This run uses the IHP SG13G2 PDK with a modified .lib file. The gates' delay, capacitance and power values were changed, so the results differ from those of the original IHP SG13G2. The other PDK files (.lef, .gds, wire RC) are unchanged.

$ cat config.mk
export PLATFORM = ihp-sg13g2
export DESIGN_NAME = mips_alu_ctrl_dmem
export DESIGN_NICKNAME = d
export VERILOG_FILES = /design/src/rtl/mips_alu_ctrl_dmem.sv
export SDC_FILE = /design/constraint.sdc
export NUM_CORES = 2
export LEC_CHECK = 0
export ABC_AREA = 1
export BUFFER_PORTS_ARGS = -buffer_cell sg13g2_buf_2
export CORE_MARGIN = 24
export CORE_UTILIZATION = 25
export CTS_CLUSTER_SIZE = 5
export DETAILED_ROUTE_END_ITERATION = 10
export LIB_FILES = /design/modified/sg13g2_stdcell_typ_1p20V_25C.lib
export SYNTH_ARGS = -nofsm -noshare
export SYNTH_HDL_FRONTEND = slang
export SYNTH_SLANG_ARGS = --single-unit
$ cat constraint.sdc
create_clock -name clk -period 16.3 [get_ports clk]
set_input_delay 4.075 -clock clk [delete_from_list [all_inputs] [get_ports clk]]
set_output_delay 4.075 -clock clk [all_outputs]
set_load 0.01 [all_outputs]
$ cat src/rtl/mips_alu_ctrl_dmem.sv
// Decode/execute/memory slice of a single-cycle MIPS32 datapath.
// Control, ALU and read path are combinational; only the 64x32 data memory is clocked.
module mips_alu_ctrl_dmem (
  input  logic        clk,
  input  logic        rst_n,
  input  logic [5:0]  opcode,
  input  logic [5:0]  funct,
  input  logic [31:0] rd1,
  input  logic [31:0] rd2,
  input  logic [31:0] imm_ext,
  output logic        reg_dst,
  output logic        reg_write,
  output logic        branch,
  output logic        pc_src,
  output logic        mem_write,
  output logic [31:0] alu_result,
  output logic        zero,
  output logic [31:0] mem_rdata,
  output logic [31:0] wb_data
);

  localparam int unsigned DEPTH  = 64;
  localparam int unsigned AW     = 6;
  localparam int unsigned DW     = 32;

  localparam logic [5:0] OP_RTYPE = 6'b000000;
  localparam logic [5:0] OP_LW    = 6'b100011;
  localparam logic [5:0] OP_SW    = 6'b101011;
  localparam logic [5:0] OP_BEQ   = 6'b000100;
  localparam logic [5:0] OP_ADDI  = 6'b001000;

  localparam logic [5:0] FN_ADD = 6'b100000;
  localparam logic [5:0] FN_SUB = 6'b100010;
  localparam logic [5:0] FN_AND = 6'b100100;
  localparam logic [5:0] FN_OR  = 6'b100101;
  localparam logic [5:0] FN_SLT = 6'b101010;

  localparam logic [2:0] ALU_AND = 3'b000;
  localparam logic [2:0] ALU_OR  = 3'b001;
  localparam logic [2:0] ALU_ADD = 3'b010;
  localparam logic [2:0] ALU_SUB = 3'b110;
  localparam logic [2:0] ALU_SLT = 3'b111;

  logic          alu_src;
  logic          memtoreg;
  logic [1:0]    aluop;
  logic [2:0]    alu_control;
  logic [DW-1:0] src_b;
  logic [AW-1:0] mem_idx;
  logic [DW-1:0] mem [DEPTH];

  // Main decoder
  always_comb begin
    reg_dst   = 1'b0;
    reg_write = 1'b0;
    alu_src   = 1'b0;
    memtoreg  = 1'b0;
    mem_write = 1'b0;
    branch    = 1'b0;
    aluop     = 2'b00;
    unique case (opcode)
      OP_RTYPE: begin
        reg_dst   = 1'b1;
        reg_write = 1'b1;
        aluop     = 2'b10;
      end
      OP_LW: begin
        reg_write = 1'b1;
        alu_src   = 1'b1;
        memtoreg  = 1'b1;
      end
      OP_SW: begin
        alu_src   = 1'b1;
        mem_write = 1'b1;
      end
      OP_BEQ: begin
        branch = 1'b1;
        aluop  = 2'b01;
      end
      OP_ADDI: begin
        reg_write = 1'b1;
        alu_src   = 1'b1;
      end
      default: ;
    endcase
  end

  // ALU decoder; aluop 11 is never produced and falls back to add
  always_comb begin
    alu_control = ALU_ADD;
    case (aluop)
      2'b01: alu_control = ALU_SUB;
      2'b10: begin
        case (funct)
          FN_SUB:  alu_control = ALU_SUB;
          FN_AND:  alu_control = ALU_AND;
          FN_OR:   alu_control = ALU_OR;
          FN_SLT:  alu_control = ALU_SLT;
          FN_ADD:  alu_control = ALU_ADD;
          default: alu_control = ALU_ADD;
        endcase
      end
      default: alu_control = ALU_ADD;
    endcase
  end

  assign src_b = alu_src ? imm_ext : rd2;

  always_comb begin
    alu_result = '0;
    case (alu_control)
      ALU_AND: alu_result = rd1 & src_b;
      ALU_OR:  alu_result = rd1 | src_b;
      ALU_ADD: alu_result = rd1 + src_b;
      ALU_SUB: alu_result = rd1 - src_b;
      ALU_SLT: alu_result = ($signed(rd1) < $signed(src_b)) ? 32'd1 : 32'd0;
      default: alu_result = '0;
    endcase
  end

  assign zero   = (alu_result == '0);
  assign pc_src = branch & zero;

  // Word index; byte offset and upper address bits are dropped, wrapping at 256 bytes
  assign mem_idx = alu_result[7:2];

  always_ff @(posedge clk or negedge rst_n) begin
    if (!rst_n) begin
      for (int i = 0; i < int'(DEPTH); i++) mem[i] <= '0;
    end else if (mem_write) begin
      mem[mem_idx] <= rd2;
    end
  end

  assign mem_rdata = rst_n ? mem[mem_idx] : '0;
  assign wb_data   = memtoreg ? mem_rdata : alu_result;

endmodule

$ cat ihp-sg13g2_excerpts/config.mk
# Some lines of ihp-sg13g2/config.mk
# A value set with ?= is a default, which the design's own settings replace.
export DONT_USE_CELLS += \
sg13g2_lgcp_1 \
sg13g2_sighold \
sg13g2_slgcp_1 \
sg13g2_dfrbp_2
export IO_PLACER_V ?= Metal2
export IO_PLACER_H ?= Metal3
export MIN_ROUTING_LAYER    ?= Metal2
export MAX_ROUTING_LAYER    ?= Metal5
$ cat ihp-sg13g2_excerpts/tech.lef
# Some lines of ihp-sg13g2/lef/sg13g2_tech.lef
LAYER Metal2
  TYPE ROUTING ;
  DIRECTION VERTICAL ;
  PITCH 0.48 ;
  WIDTH 0.20 ;
END Metal2
LAYER Metal3
  TYPE ROUTING ;
  DIRECTION HORIZONTAL ;
  PITCH 0.42 ;
  WIDTH 0.20 ;
END Metal3
LAYER Metal4
  TYPE ROUTING ;
  DIRECTION VERTICAL ;
  PITCH 0.48 ;
  WIDTH 0.20 ;
END Metal4
LAYER Metal5
  TYPE ROUTING ;
  DIRECTION HORIZONTAL ;
  PITCH 0.42 ;
  WIDTH 0.20 ;
END Metal5
# Some lines of ihp-sg13g2/lef/sg13g2_stdcell.lef
SITE CoreSite
  CLASS CORE ;
  SIZE 0.48 BY 3.78 ;
END CoreSite
$ cat ihp-sg13g2_excerpts/setRC.tcl
# Some lines of ihp-sg13g2/setRC.tcl
# kohm/um and pF/um, for estimates until the routed wires are extracted.
set_layer_rc -layer Metal2 -resistance 2.53519E-03 -capacitance 1.69121E-04
set_layer_rc -layer Metal3 -resistance 1.54329E-03 -capacitance 1.82832E-04
set_layer_rc -layer Metal4 -resistance 6.31424E-04 -capacitance 1.66454E-04
set_layer_rc -layer Metal5 -resistance 6.84051E-04 -capacitance 8.57431E-05
set_wire_rc -signal -resistance 2.07259E-03 -capacitance 1.73072E-04
set_wire_rc -clock -resistance 2.48603E-03 -capacitance 1.44812E-04
$ cat ihp-sg13g2_excerpts/modified/cells.lib
/* modified .lib (not the original values) */
/* Excerpt of the modified library that the flow read. It holds, for a selection of cell families,
   the type with the most instances after synthesis. It also covers part of the worst setup path
   after layout. Some of that path's arcs have their delay table, with only the index points near
   the path's slews and loads. Of an arc's conditions, only those that set its delay on the path are
   kept. The other tables are samples, cut to their first index points. Other cells, attributes and
   tables are omitted. */
/* /design/modified/sg13g2_stdcell_typ_1p20V_25C.lib (modified) */
library (sg13g2_stdcell_typ_1p20V_25C) {
  delay_model : table_lookup;
  capacitive_load_unit (1,pf);
  leakage_power_unit : "1pW";
  time_unit : "1ns";
  voltage_unit : "1V";
  nom_voltage : 1.2;
  power_lut_template (POWER_7x7ds1) {
    variable_1 : input_transition_time;
    variable_2 : total_output_net_capacitance;
  }
  lu_table_template (TIMING_DELAY_7x7ds1) {
    variable_1 : input_net_transition;
    variable_2 : total_output_net_capacitance;
  }
  power_lut_template (passive_POWER_7x1ds1) {
    variable_1 : input_transition_time;
  }
  cell (sg13g2_a21oi_1) {
    area : 9.072;
    cell_leakage_power : 72.1205;
    pin (Y) {
      direction : "output";
      function : "!((A1*A2)+B1)";
      max_capacitance : 0.3;
      internal_power () {
        related_pin : "B1";
        rise_power (POWER_7x7ds1) {
          index_1 ("0.0186, 0.0966, 0.174");
          index_2 ("0.001, 0.0234, 0.039");
          values ( \
            "0.00268983, 0.00322651, 0.003177", \
            "0.00261853, 0.00292801, 0.00298562", \
            "0.00280324, 0.0028362, 0.00290756" \
          );
        }
      }
    }
    pin (A1) {
      direction : "input";
      capacitance : 0.00301392;
      rise_capacitance : 0.00298592;
      fall_capacitance : 0.00304192;
    }
    pin (A2) {
      direction : "input";
      capacitance : 0.00304949;
      rise_capacitance : 0.00309582;
      fall_capacitance : 0.00300316;
    }
    pin (B1) {
      direction : "input";
      capacitance : 0.00287829;
      rise_capacitance : 0.0029488;
      fall_capacitance : 0.00280779;
    }
  }
  cell (sg13g2_a22oi_1) {
    area : 10.8486;
    pin (Y) {
      direction : "output";
      function : "!((A1*A2)+(B1*B2))";
      max_capacitance : 0.3;
      timing () {
        related_pin : "A1";
        timing_sense : negative_unate;
        timing_type : combinational;
        when : "(A2 * B1)";
        cell_fall (TIMING_DELAY_7x7ds1) {
          index_1 ("0.3294, 0.6408");
          index_2 ("0.001, 0.0234, 0.039");
          values ( \
            "0.237812, 0.529752, 0.679461", \
            "0.313988, 0.699893, 0.887615" \
          );
        }
      }
    }
    pin (A1) {
      direction : "input";
      capacitance : 0.00310361;
      rise_capacitance : 0.00308057;
      fall_capacitance : 0.00312665;
    }
    pin (A2) {
      direction : "input";
      capacitance : 0.00309569;
      rise_capacitance : 0.00314706;
      fall_capacitance : 0.00304433;
    }
    pin (B1) {
      direction : "input";
      capacitance : 0.00303787;
      rise_capacitance : 0.00317505;
      fall_capacitance : 0.0029007;
    }
    pin (B2) {
      direction : "input";
      capacitance : 0.00301539;
      rise_capacitance : 0.00307879;
      fall_capacitance : 0.002952;
    }
  }
  cell (sg13g2_and2_1) {
    area : 9.072;
    cell_leakage_power : 170.636;
    pin (X) {
      direction : "output";
      function : "(A*B)";
      max_capacitance : 0.3;
      timing () {
        related_pin : "A";
        timing_sense : positive_unate;
        timing_type : combinational;
        cell_fall (TIMING_DELAY_7x7ds1) {
          index_1 ("0.0966, 0.174, 0.3294");
          index_2 ("0.001, 0.0234");
          values ( \
            "0.0962331, 0.157556", \
            "0.118613, 0.181651", \
            "0.149977, 0.21693" \
          );
        }
      }
    }
    pin (A) {
      direction : "input";
      capacitance : 0.00322905;
      rise_capacitance : 0.00323135;
      fall_capacitance : 0.00322674;
    }
    pin (B) {
      direction : "input";
      capacitance : 0.00322087;
      rise_capacitance : 0.00328866;
      fall_capacitance : 0.00315308;
    }
  }
  cell (sg13g2_buf_1) {
    area : 7.2576;
    pin (X) {
      direction : "output";
      function : "A";
      max_capacitance : 0.3;
      timing () {
        related_pin : "A";
        timing_sense : positive_unate;
        timing_type : combinational;
        cell_rise (TIMING_DELAY_7x7ds1) {
          index_1 ("0.0186, 0.0966, 0.174, 0.3294");
          index_2 ("0.0234, 0.039, 0.0648, 0.108");
          values ( \
            "0.1649, 0.227214, 0.330071, 0.501886", \
            "0.213396, 0.275811, 0.378507, 0.550584", \
            "0.244214, 0.30651, 0.409379, 0.581226", \
            "0.289867, 0.352046, 0.45445, 0.626095" \
          );
        }
      }
    }
    pin (A) {
      direction : "input";
      capacitance : 0.00239919;
      rise_capacitance : 0.00243029;
      fall_capacitance : 0.00236809;
    }
  }
  cell (sg13g2_buf_2) {
    area : 9.072;
    cell_leakage_power : 190.622;
    pin (X) {
      direction : "output";
      function : "A";
      max_capacitance : 0.6;
    }
    pin (A) {
      direction : "input";
      capacitance : 0.00277642;
      rise_capacitance : 0.00282278;
      fall_capacitance : 0.00273005;
    }
  }
  cell (sg13g2_dfrbpq_1) {
    area : 48.9888;
    cell_leakage_power : 306.31;
    pin (Q) {
      direction : "output";
      function : "IQ";
      max_capacitance : 0.3;
      timing () {
        related_pin : "CLK";
        timing_sense : non_unate;
        timing_type : rising_edge;
        cell_rise (TIMING_DELAY_7x7ds1) {
          index_1 ("0.0186, 0.0966");
          index_2 ("0.001, 0.0234, 0.039");
          values ( \
            "0.228216, 0.323472, 0.386713", \
            "0.283069, 0.379165, 0.442576" \
          );
        }
      }
    }
    pin (CLK) {
      direction : "input";
      capacitance : 0.00332362;
      rise_capacitance : 0.00356322;
      fall_capacitance : 0.00304408;
      internal_power () {
        rise_power (passive_POWER_7x1ds1) {
          index_1 ("0.0186, 0.0966, 0.174");
          values ( \
            "0.012041, 0.0116199, 0.0116487" \
          );
        }
      }
    }
    pin (D) {
      direction : "input";
      capacitance : 0.00170354;
      rise_capacitance : 0.00169144;
      fall_capacitance : 0.00171566;
    }
    pin (RESET_B) {
      direction : "input";
      capacitance : 0.00610399;
      rise_capacitance : 0.00611591;
      fall_capacitance : 0.00609406;
    }
    ff (IQ,IQN) {
      clear : "RESET_B'";
      clocked_on : "CLK";
      next_state : "D";
    }
  }
  cell (sg13g2_inv_1) {
    area : 5.4432;
    cell_leakage_power : 45.3623;
    pin (Y) {
      direction : "output";
      function : "!(A)";
      max_capacitance : 0.3;
    }
    pin (A) {
      direction : "input";
      capacitance : 0.00401443;
      rise_capacitance : 0.00408688;
      fall_capacitance : 0.00394199;
    }
  }
  cell (sg13g2_inv_4) {
    area : 10.8864;
    pin (Y) {
      direction : "output";
      function : "!(A)";
      max_capacitance : 1.2;
      timing () {
        related_pin : "A";
        timing_sense : negative_unate;
        timing_type : combinational;
        cell_rise (TIMING_DELAY_7x7ds1) {
          index_1 ("0.0186, 0.0966, 0.174");
          index_2 ("0.001, 0.0936");
          values ( \
            "0.028407, 0.143496", \
            "0.0528122, 0.215601", \
            "0.0645505, 0.272578" \
          );
        }
      }
    }
    pin (A) {
      direction : "input";
      capacitance : 0.0157095;
      rise_capacitance : 0.0159912;
      fall_capacitance : 0.0154277;
    }
  }
  cell (sg13g2_mux2_1) {
    area : 18.144;
    cell_leakage_power : 243.876;
    pin (X) {
      direction : "output";
      function : "(!S*A0)+(S*A1)";
      max_capacitance : 0.3;
      timing () {
        related_pin : "A0";
        timing_sense : positive_unate;
        timing_type : combinational;
        cell_rise (TIMING_DELAY_7x7ds1) {
          index_1 ("0.3294, 0.6408, 1.263, 2.5074");
          index_2 ("0.001, 0.0234");
          values ( \
            "0.261378, 0.371733", \
            "0.334146, 0.453878", \
            "0.426194, 0.567244", \
            "0.535977, 0.709258" \
          );
        }
      }
    }
    pin (A0) {
      direction : "input";
      capacitance : 0.00330885;
      rise_capacitance : 0.00335938;
      fall_capacitance : 0.00325832;
    }
    pin (A1) {
      direction : "input";
      capacitance : 0.00343269;
      rise_capacitance : 0.00348301;
      fall_capacitance : 0.00338236;
    }
    pin (S) {
      direction : "input";
      capacitance : 0.00600987;
      rise_capacitance : 0.00606494;
      fall_capacitance : 0.0059548;
    }
  }
  cell (sg13g2_nand2_1) {
    area : 7.2576;
    cell_leakage_power : 80.4331;
    pin (Y) {
      direction : "output";
      function : "!(A*B)";
      max_capacitance : 0.3;
      timing () {
        related_pin : "A";
        timing_sense : negative_unate;
        timing_type : combinational;
        cell_rise (TIMING_DELAY_7x7ds1) {
          index_1 ("0.0186, 0.0966, 0.174");
          index_2 ("0.001, 0.0234");
          values ( \
            "0.0288519, 0.110313", \
            "0.0555061, 0.164482", \
            "0.0688077, 0.207401" \
          );
        }
      }
    }
    pin (A) {
      direction : "input";
      capacitance : 0.00401144;
      rise_capacitance : 0.00406942;
      fall_capacitance : 0.00395347;
    }
    pin (B) {
      direction : "input";
      capacitance : 0.00413959;
      rise_capacitance : 0.00430348;
      fall_capacitance : 0.00397568;
    }
  }
  cell (sg13g2_nor2_1) {
    area : 7.2576;
    cell_leakage_power : 53.9003;
    pin (Y) {
      direction : "output";
      function : "!(A+B)";
      max_capacitance : 0.3;
      internal_power () {
        related_pin : "B";
        rise_power (POWER_7x7ds1) {
          index_1 ("0.0186, 0.0966");
          index_2 ("0.001, 0.0234, 0.039");
          values ( \
            "0.00268379, 0.00318576, 0.00318878", \
            "0.00258356, 0.00288144, 0.00292411" \
          );
        }
      }
    }
    pin (A) {
      direction : "input";
      capacitance : 0.00389207;
      rise_capacitance : 0.00385559;
      fall_capacitance : 0.00392855;
    }
    pin (B) {
      direction : "input";
      capacitance : 0.0037364;
      rise_capacitance : 0.00383075;
      fall_capacitance : 0.00364204;
    }
  }
  cell (sg13g2_nor4_1) {
    area : 10.8864;
    pin (Y) {
      direction : "output";
      function : "!(A+B+C+D)";
      max_capacitance : 0.3;
      timing () {
        related_pin : "A";
        timing_sense : negative_unate;
        timing_type : combinational;
        cell_fall (TIMING_DELAY_7x7ds1) {
          index_1 ("0.174, 0.3294, 0.6408");
          index_2 ("0.001, 0.0234, 0.039");
          values ( \
            "0.0878994, 0.174771, 0.218713", \
            "0.118638, 0.234334, 0.288949", \
            "0.160563, 0.321716, 0.3959" \
          );
        }
      }
    }
    pin (A) {
      direction : "input";
      capacitance : 0.00382304;
      rise_capacitance : 0.00377907;
      fall_capacitance : 0.003867;
    }
    pin (B) {
      direction : "input";
      capacitance : 0.00384384;
      rise_capacitance : 0.00383215;
      fall_capacitance : 0.00385551;
    }
    pin (C) {
      direction : "input";
      capacitance : 0.00380458;
      rise_capacitance : 0.0038223;
      fall_capacitance : 0.00378685;
    }
    pin (D) {
      direction : "input";
      capacitance : 0.00362572;
      rise_capacitance : 0.00374331;
      fall_capacitance : 0.00350813;
    }
  }
  cell (sg13g2_o21ai_1) {
    area : 9.072;
    cell_leakage_power : 144.37;
    pin (Y) {
      direction : "output";
      function : "!((A1+A2)*B1)";
      max_capacitance : 0.3;
      timing () {
        related_pin : "A1";
        timing_sense : negative_unate;
        timing_type : combinational;
        cell_rise (TIMING_DELAY_7x7ds1) {
          index_1 ("0.0186, 0.0966");
          index_2 ("0.001, 0.0234, 0.039");
          values ( \
            "0.0741941, 0.248226, 0.367392", \
            "0.105837, 0.284196, 0.403676" \
          );
        }
      }
    }
    pin (A1) {
      direction : "input";
      capacitance : 0.00418072;
      rise_capacitance : 0.00429558;
      fall_capacitance : 0.00406586;
    }
    pin (A2) {
      direction : "input";
      capacitance : 0.00414234;
      rise_capacitance : 0.00437415;
      fall_capacitance : 0.00391054;
    }
    pin (B1) {
      direction : "input";
      capacitance : 0.00397994;
      rise_capacitance : 0.00409153;
      fall_capacitance : 0.00386835;
    }
  }
  cell (sg13g2_or2_1) {
    area : 9.072;
    cell_leakage_power : 137.874;
    pin (X) {
      direction : "output";
      function : "(A+B)";
      max_capacitance : 0.3;
      timing () {
        related_pin : "B";
        timing_sense : positive_unate;
        timing_type : combinational;
        cell_fall (TIMING_DELAY_7x7ds1) {
          index_1 ("0.0186, 0.0966");
          index_2 ("0.001, 0.0234");
          values ( \
            "0.0989187, 0.173414", \
            "0.135674, 0.211164" \
          );
        }
      }
    }
    pin (A) {
      direction : "input";
      capacitance : 0.00353031;
      rise_capacitance : 0.0035168;
      fall_capacitance : 0.00354381;
    }
    pin (B) {
      direction : "input";
      capacitance : 0.00328488;
      rise_capacitance : 0.00335901;
      fall_capacitance : 0.00321074;
    }
  }
  cell (sg13g2_xnor2_1) {
    area : 14.5152;
    cell_leakage_power : 157.761;
    pin (Y) {
      direction : "output";
      function : "!(A^B)";
      max_capacitance : 0.3;
      timing () {
        related_pin : "A";
        timing_sense : non_unate;
        timing_type : combinational;
        cell_rise (TIMING_DELAY_7x7ds1) {
          index_1 ("0.0186, 0.0966, 0.174");
          index_2 ("0.001, 0.0234, 0.039");
          values ( \
            "0.0870338, 0.298264, 0.442155", \
            "0.1311, 0.349733, 0.494206", \
            "0.158476, 0.394187, 0.539909" \
          );
        }
      }
    }
    pin (A) {
      direction : "input";
      capacitance : 0.00680237;
      rise_capacitance : 0.00684253;
      fall_capacitance : 0.00676221;
    }
    pin (B) {
      direction : "input";
      capacitance : 0.00615686;
      rise_capacitance : 0.00618263;
      fall_capacitance : 0.00613108;
    }
  }
}
(results with the modified .lib)
The excerpt's cells in the synthesized netlist

Instances and area:

| cell type                     | count | area of all instances (µm²) |
|---|---|---|
| nor2_1                        | 2278  | 16532.8 |
| a21oi_1                       | 2247  | 20384.8 |
| dfrbpq_1                      | 2048  | 100329.1 |
| a22oi_1                       | 949   | 10295.3 |
| buf_2                         | 503   | 4563.2 |
| buf_1                         | 381   | 2765.1 |
| and2_1                        | 264   | 2395.0 |
| nand2_1                       | 264   | 1916.0 |
| inv_1                         | 219   | 1192.1 |
| o21ai_1                       | 168   | 1524.1 |
| nor4_1                        | 39    | 424.6 |
| mux2_1                        | 13    | 235.9 |
| or2_1                         | 12    | 108.9 |
| xnor2_1                       | 4     | 58.1 |
| inv_4                         | 1     | 10.9 |
| types not in the excerpt (20) | 533   | 6539.1 |
| all cells                     | 9923  | 169274.9 |

Cell delays on the worst setup path of the routed design

Loads are pin plus wire capacitance. Wire resistance can move a delay away from a plain table lookup.

Path type: input-to-output
Input arrival: 4.0750 ns

Arcs:

| cell type      | timing arc | edges      | wire delay to the input (ns) | input slew (ns) | fanout | load capacitance (pF) | cell delay (ns) |
|---|---|---|---|---|---|---|---|
| buf_2          | A->X       | fall->fall | 0.0001                       | 0.0002          | 2      | 0.0246                | 0.1200 |
| inv_4          | A->Y       | fall->rise | 0.0002                       | 0.0698          | 2      | 0.0138                | 0.0646 |
| nor2_2         | B->Y       | rise->fall | 0.0000                       | 0.0507          | 2      | 0.0111                | 0.0452 |
| nand3_1        | A->Y       | fall->rise | 0.0002                       | 0.0392          | 2      | 0.0143                | 0.0924 |
| nand2_2        | B->Y       | rise->fall | 0.0001                       | 0.0988          | 4      | 0.0304                | 0.1652 |
| nor2_2         | B->Y       | fall->rise | 0.0009                       | 0.1386          | 7      | 0.0390                | 0.2030 |
| buf_1          | A->X       | rise->rise | 0.0000                       | 0.1876          | 7      | 0.0408                | 0.3173 |
| nor2_1         | B->Y       | rise->fall | 0.0005                       | 0.2455          | 2      | 0.0092                | 0.1066 |
| or2_1          | B->X       | fall->fall | 0.0001                       | 0.0764          | 2      | 0.0085                | 0.1512 |
| nor2_1         | B->Y       | fall->rise | 0.0000                       | 0.0496          | 3      | 0.0204                | 0.1684 |
| nand2_2        | B->Y       | rise->fall | 0.0002                       | 0.1885          | 3      | 0.0170                | 0.1513 |
| nand2_1        | A->Y       | fall->rise | 0.0001                       | 0.0993          | 2      | 0.0118                | 0.1091 |
| [8 not listed] | n/a        | n/a        | n/a                          | n/a             | n/a    | n/a                   | n/a |
| inv_1          | A->Y       | fall->rise | 0.0007                       | 0.3098          | 5      | 0.0448                | 0.4881 |
| buf_8          | A->X       | rise->rise | 0.0013                       | 0.3941          | 7      | 0.0923                | 0.2879 |
| buf_1          | A->X       | rise->rise | 0.0052                       | 0.1002          | 8      | 0.0723                | 0.4067 |
| buf_2          | A->X       | rise->rise | 0.0014                       | 0.4264          | 7      | 0.0566                | 0.3730 |
| buf_1          | A->X       | rise->rise | 0.0018                       | 0.1795          | 7      | 0.0561                | 0.3749 |
| a22oi_1        | A1->Y      | rise->fall | 0.0025                       | 0.3332          | 1      | 0.0067                | 0.3129 |
| and2_1         | A->X       | fall->fall | 0.0001                       | 0.2336          | 1      | 0.0047                | 0.1414 |
| a21oi_1        | A1->Y      | fall->rise | 0.0000                       | 0.0345          | 1      | 0.0138                | 0.2433 |
| nor4_1         | A->Y       | rise->fall | 0.0004                       | 0.3710          | 1      | 0.0038                | 0.1396 |
| a21oi_1        | A2->Y      | fall->rise | 0.0000                       | 0.0970          | 2      | 0.0429                | 0.6320 |
| mux2_1         | A0->X      | rise->rise | 0.0009                       | 0.7675          | 1      | 0.0037                | 0.3677 |
| buf_2          | A->X       | rise->rise | 0.0000                       | 0.0766          | 1      | 0.0142                | 0.1491 |

Arrival: 11.7700 ns
Data required time: 12.2250 ns
Path slack: 0.4550 ns

(results with the modified .lib)
==> flow_summary.toml <==
[outcome]
run_status = "finished, violations left"
violations = "max-fanout violations"

[route]
top_layer_used = "Metal5"
route.metal3.wl_um = 232000
firstDrtPassIters = 6
viasPerCell = 7.33
wl_um = 489000
drt-initial-drc-count = 6275
wl_metal4_um = 29500
drcViolationCount = 0
avgRoutedWirePerCell_um = 42.9
ant_nets = 0
wl_metal2_um = 225000
vias = 83700

[final_layout]
reg_top3 = "mem x2048"
largest_reg_flops = 2048
layout-drive-gt1-share_pct = 8.52
postLayoutCoreUtil_pct = 29.5
layout_common_cells = "2278 x nor2_1, 2246 x a21oi_1, 2048 x dfrbpq_1"
layout.nets = 11500
layout_commonest_cell = "nor2_1"
largest-register = "mem"
final_cells = 11400
area_growth_pct = 17.8

[floorplan]
core_area_mm2 = 0.675
die_y_um = 871
start_util_pct = 25.1
die_width_um = 871
tapCellCount = 0
placementRows = 217
dieArea_mm2 = 0.759
io_pins = 212

[synthesis]
synth_area_per_cell_um2 = 17.1
syn_nets = 10000
synth_seq_cells = 2048
syn_inst = 9923
yosysUniqueCellTypes = 35
ys.warnings.count = 1
ys_seq_area_share_pct = 59.3
synth_area_mm2 = 0.169

[place]
place_congestion = 0.495
place_inst = 10900
io_buffer_count = 211
post-dp-hpwl_um = 373000

[sta]
finClkSkew_ps = 0
period_share_pct = 97.2
worst_slew_pin_slew_ps = 1170
slew_violations = 0
fmax_ghz = 0.0631
rsz0062_at_grt = "no"
slew-limit-headroom_pct = 53.1
setup_viol_count_final = 0
holdWs_ps = 453
hold_violations = 0
fin_crit_ps = 15840
setup_tns_ps = 0
drv_fanout = 1

[worst_setup_path]
worstPathArrival_ps = 11770
crit_buf_inv = 10
worstSetupStartpointType = "primary input"
crit_fanout = 8
crit_slowest_cell = "a21oi_1"
r2r_cells = 2
cp_common_cell = "nor2_1"
crit_start = "opcode[3]"
cpLargestDelayFamily = "buffers and inverters"
cp_num_cells = 32
cpPeakStageDelay_ps = 630
end_kind = "output pin"
reg2reg_from = "mem[1993]"
worstPathRequired_ps = 12220
crit_type = "in2out"

[hold_path]
hp-start = "mem[1865]"
min_path_type = "reg2reg"
hold_depth = 2

[power_and_ir_drop]
power_switching_uw = 2720
peakVddDrop_mv = 2.02
p_leak_uw = 25.4
p_int_uw = 15100
power_density_mw_per_mm2 = 89.6
seq_power_share_pct = 43.0
pwr-share-comb_pct = 4.9
switching_share_pct = 15.2
p_clk_share_pct = 52.1

[grt]
gr-usage-all-layers_pct = 7.99
gr-total-overflow = 0
antenna_found_initial = 8
grt_max_degree = 17
grt_pass1_wl_um = 693000
grt_pass1_vias = 82400

[clocking]
cts_tree = "done"
hold_buffers = 0
cts_sinks = 2048
cts_made_buffers = 491
clock_path_buffers = 4
clk_root_buffer_cell = "buf_16"
path_clk_slew_ps = 30
clk_latency_ps = 750
cts.htree.levels = 6

[job]
maxCapViolCount = 0
==> worst paths after layout <==
check / end / slack, ps
setup / recovery: wb_data[27] / 460
hold / removal: mem[1865] / 450
setup reg to reg: mem[1993] / 15420
hold reg to reg: mem[1865] / 450
max in group asynchronous: mem[1027] / 7430
min in group asynchronous: mem[1974] / 4220
==> layer usage <==
layer	GRT usage, %	up-vias
Metal1	-	38900
Metal2	17.9	41400
Metal3	13.8	3226
Metal4	0.462	138
Metal5	0.101	-
==> area by class of cell <==
| class | count | area, um2 |
|---|---|---|
| clock inverters | 1 | 7.26 |
| inverters | 227 | 1260 |
| repair buffers | 1944 | 15000 |
| fillers | 43700 | 475000 |
| multi-input cells | 6663 | 58800 |
| diodes | 3 | 16.3 |
| flip-flops and latches | 2048 | 100000 |
| clock buffers | 529 | 24000 |
==> cells by family after synthesis <==
logic type | Yosys count | synth area share, %
AOI/OAI and AO/OA | 3445 | 19.7
buffers and inverters | 1212 | 6.00
muxes | 13 | 0.139
DFF | 2048 | 59.3
xor gates and xnor gates | 4 | 0.0343
and+or+nand+nor | 3201 | 14.8
==> synth_stat cells <==
cell	number	area share, %
and2_2	1	0.0064
inv_4	1	0.0064
dfrbpq_1	2048	59
buf_16	1	0.027
a21oi_1	2247	12
and3_1	23	0.17
nand2_1	264	1.1
nor2b_1	43	0.23
nor2b_2	55	0.41
and2_1	264	1.4
buf_8	8	0.11
a21oi_2	4	0.034
nand2b_1	9	0.048
nand3_1	21	0.11
inv_2	7	0.030
buf_4	92	0.79
buf_1	381	1.6
xnor2_1	4	0.034
or2_1	12	0.064
nor4_1	39	0.25
o21ai_1	168	0.90
nor2_1	2278	9.8
nand2_2	9	0.058
nor3_1	63	0.34
or3_1	1	0.0075
nor2_2	18	0.12
inv_1	219	0.70
buf_2	503	2.7
nand2b_2	1	0.0086
a221oi_1	77	0.66
a22oi_1	949	6.1
nor3_2	16	0.15
nand3b_1	6	0.045
mux2_1	13	0.14
nand4_1	78	0.50
==> worst min-delay path: stages, from the launching register on <==
cell and delay (ps):
dfrbpq_1 270, nor2_1 70, a21oi_1 60
==> power by group through the flow <==
stage | clock (uW) | sequential, uW | combinational (uW)
floorplan | 0 | 7740 | 410
global placement | 0 | 7750 | 854
detailed placement | 0 | 7760 | 860
CTS | 9240 | 7680 | 864
global route | 9450 | 7680 | 936
finish | 9300 | 7680 | 877
==> per-stage QoR <==
step	total power (uW)	setup slack [ps]	cell area (um2)
after CTS	17800	386	199000
after floorplan	8150	3760	169000
final	17900	455	199000
after global routing	18100	16.1	199000
after detailed placement	8620	437	175000
after global placement	8610	407	175000
==> what timing repair did <==
action | in CTS | in global routing
setup buffers | 0 | 0
hold endpoints to repair | 0 | 0
resized for setup | 0 | 3
setup endpoints to repair | 0 | 6
Power figures use the tool's default switching activity.
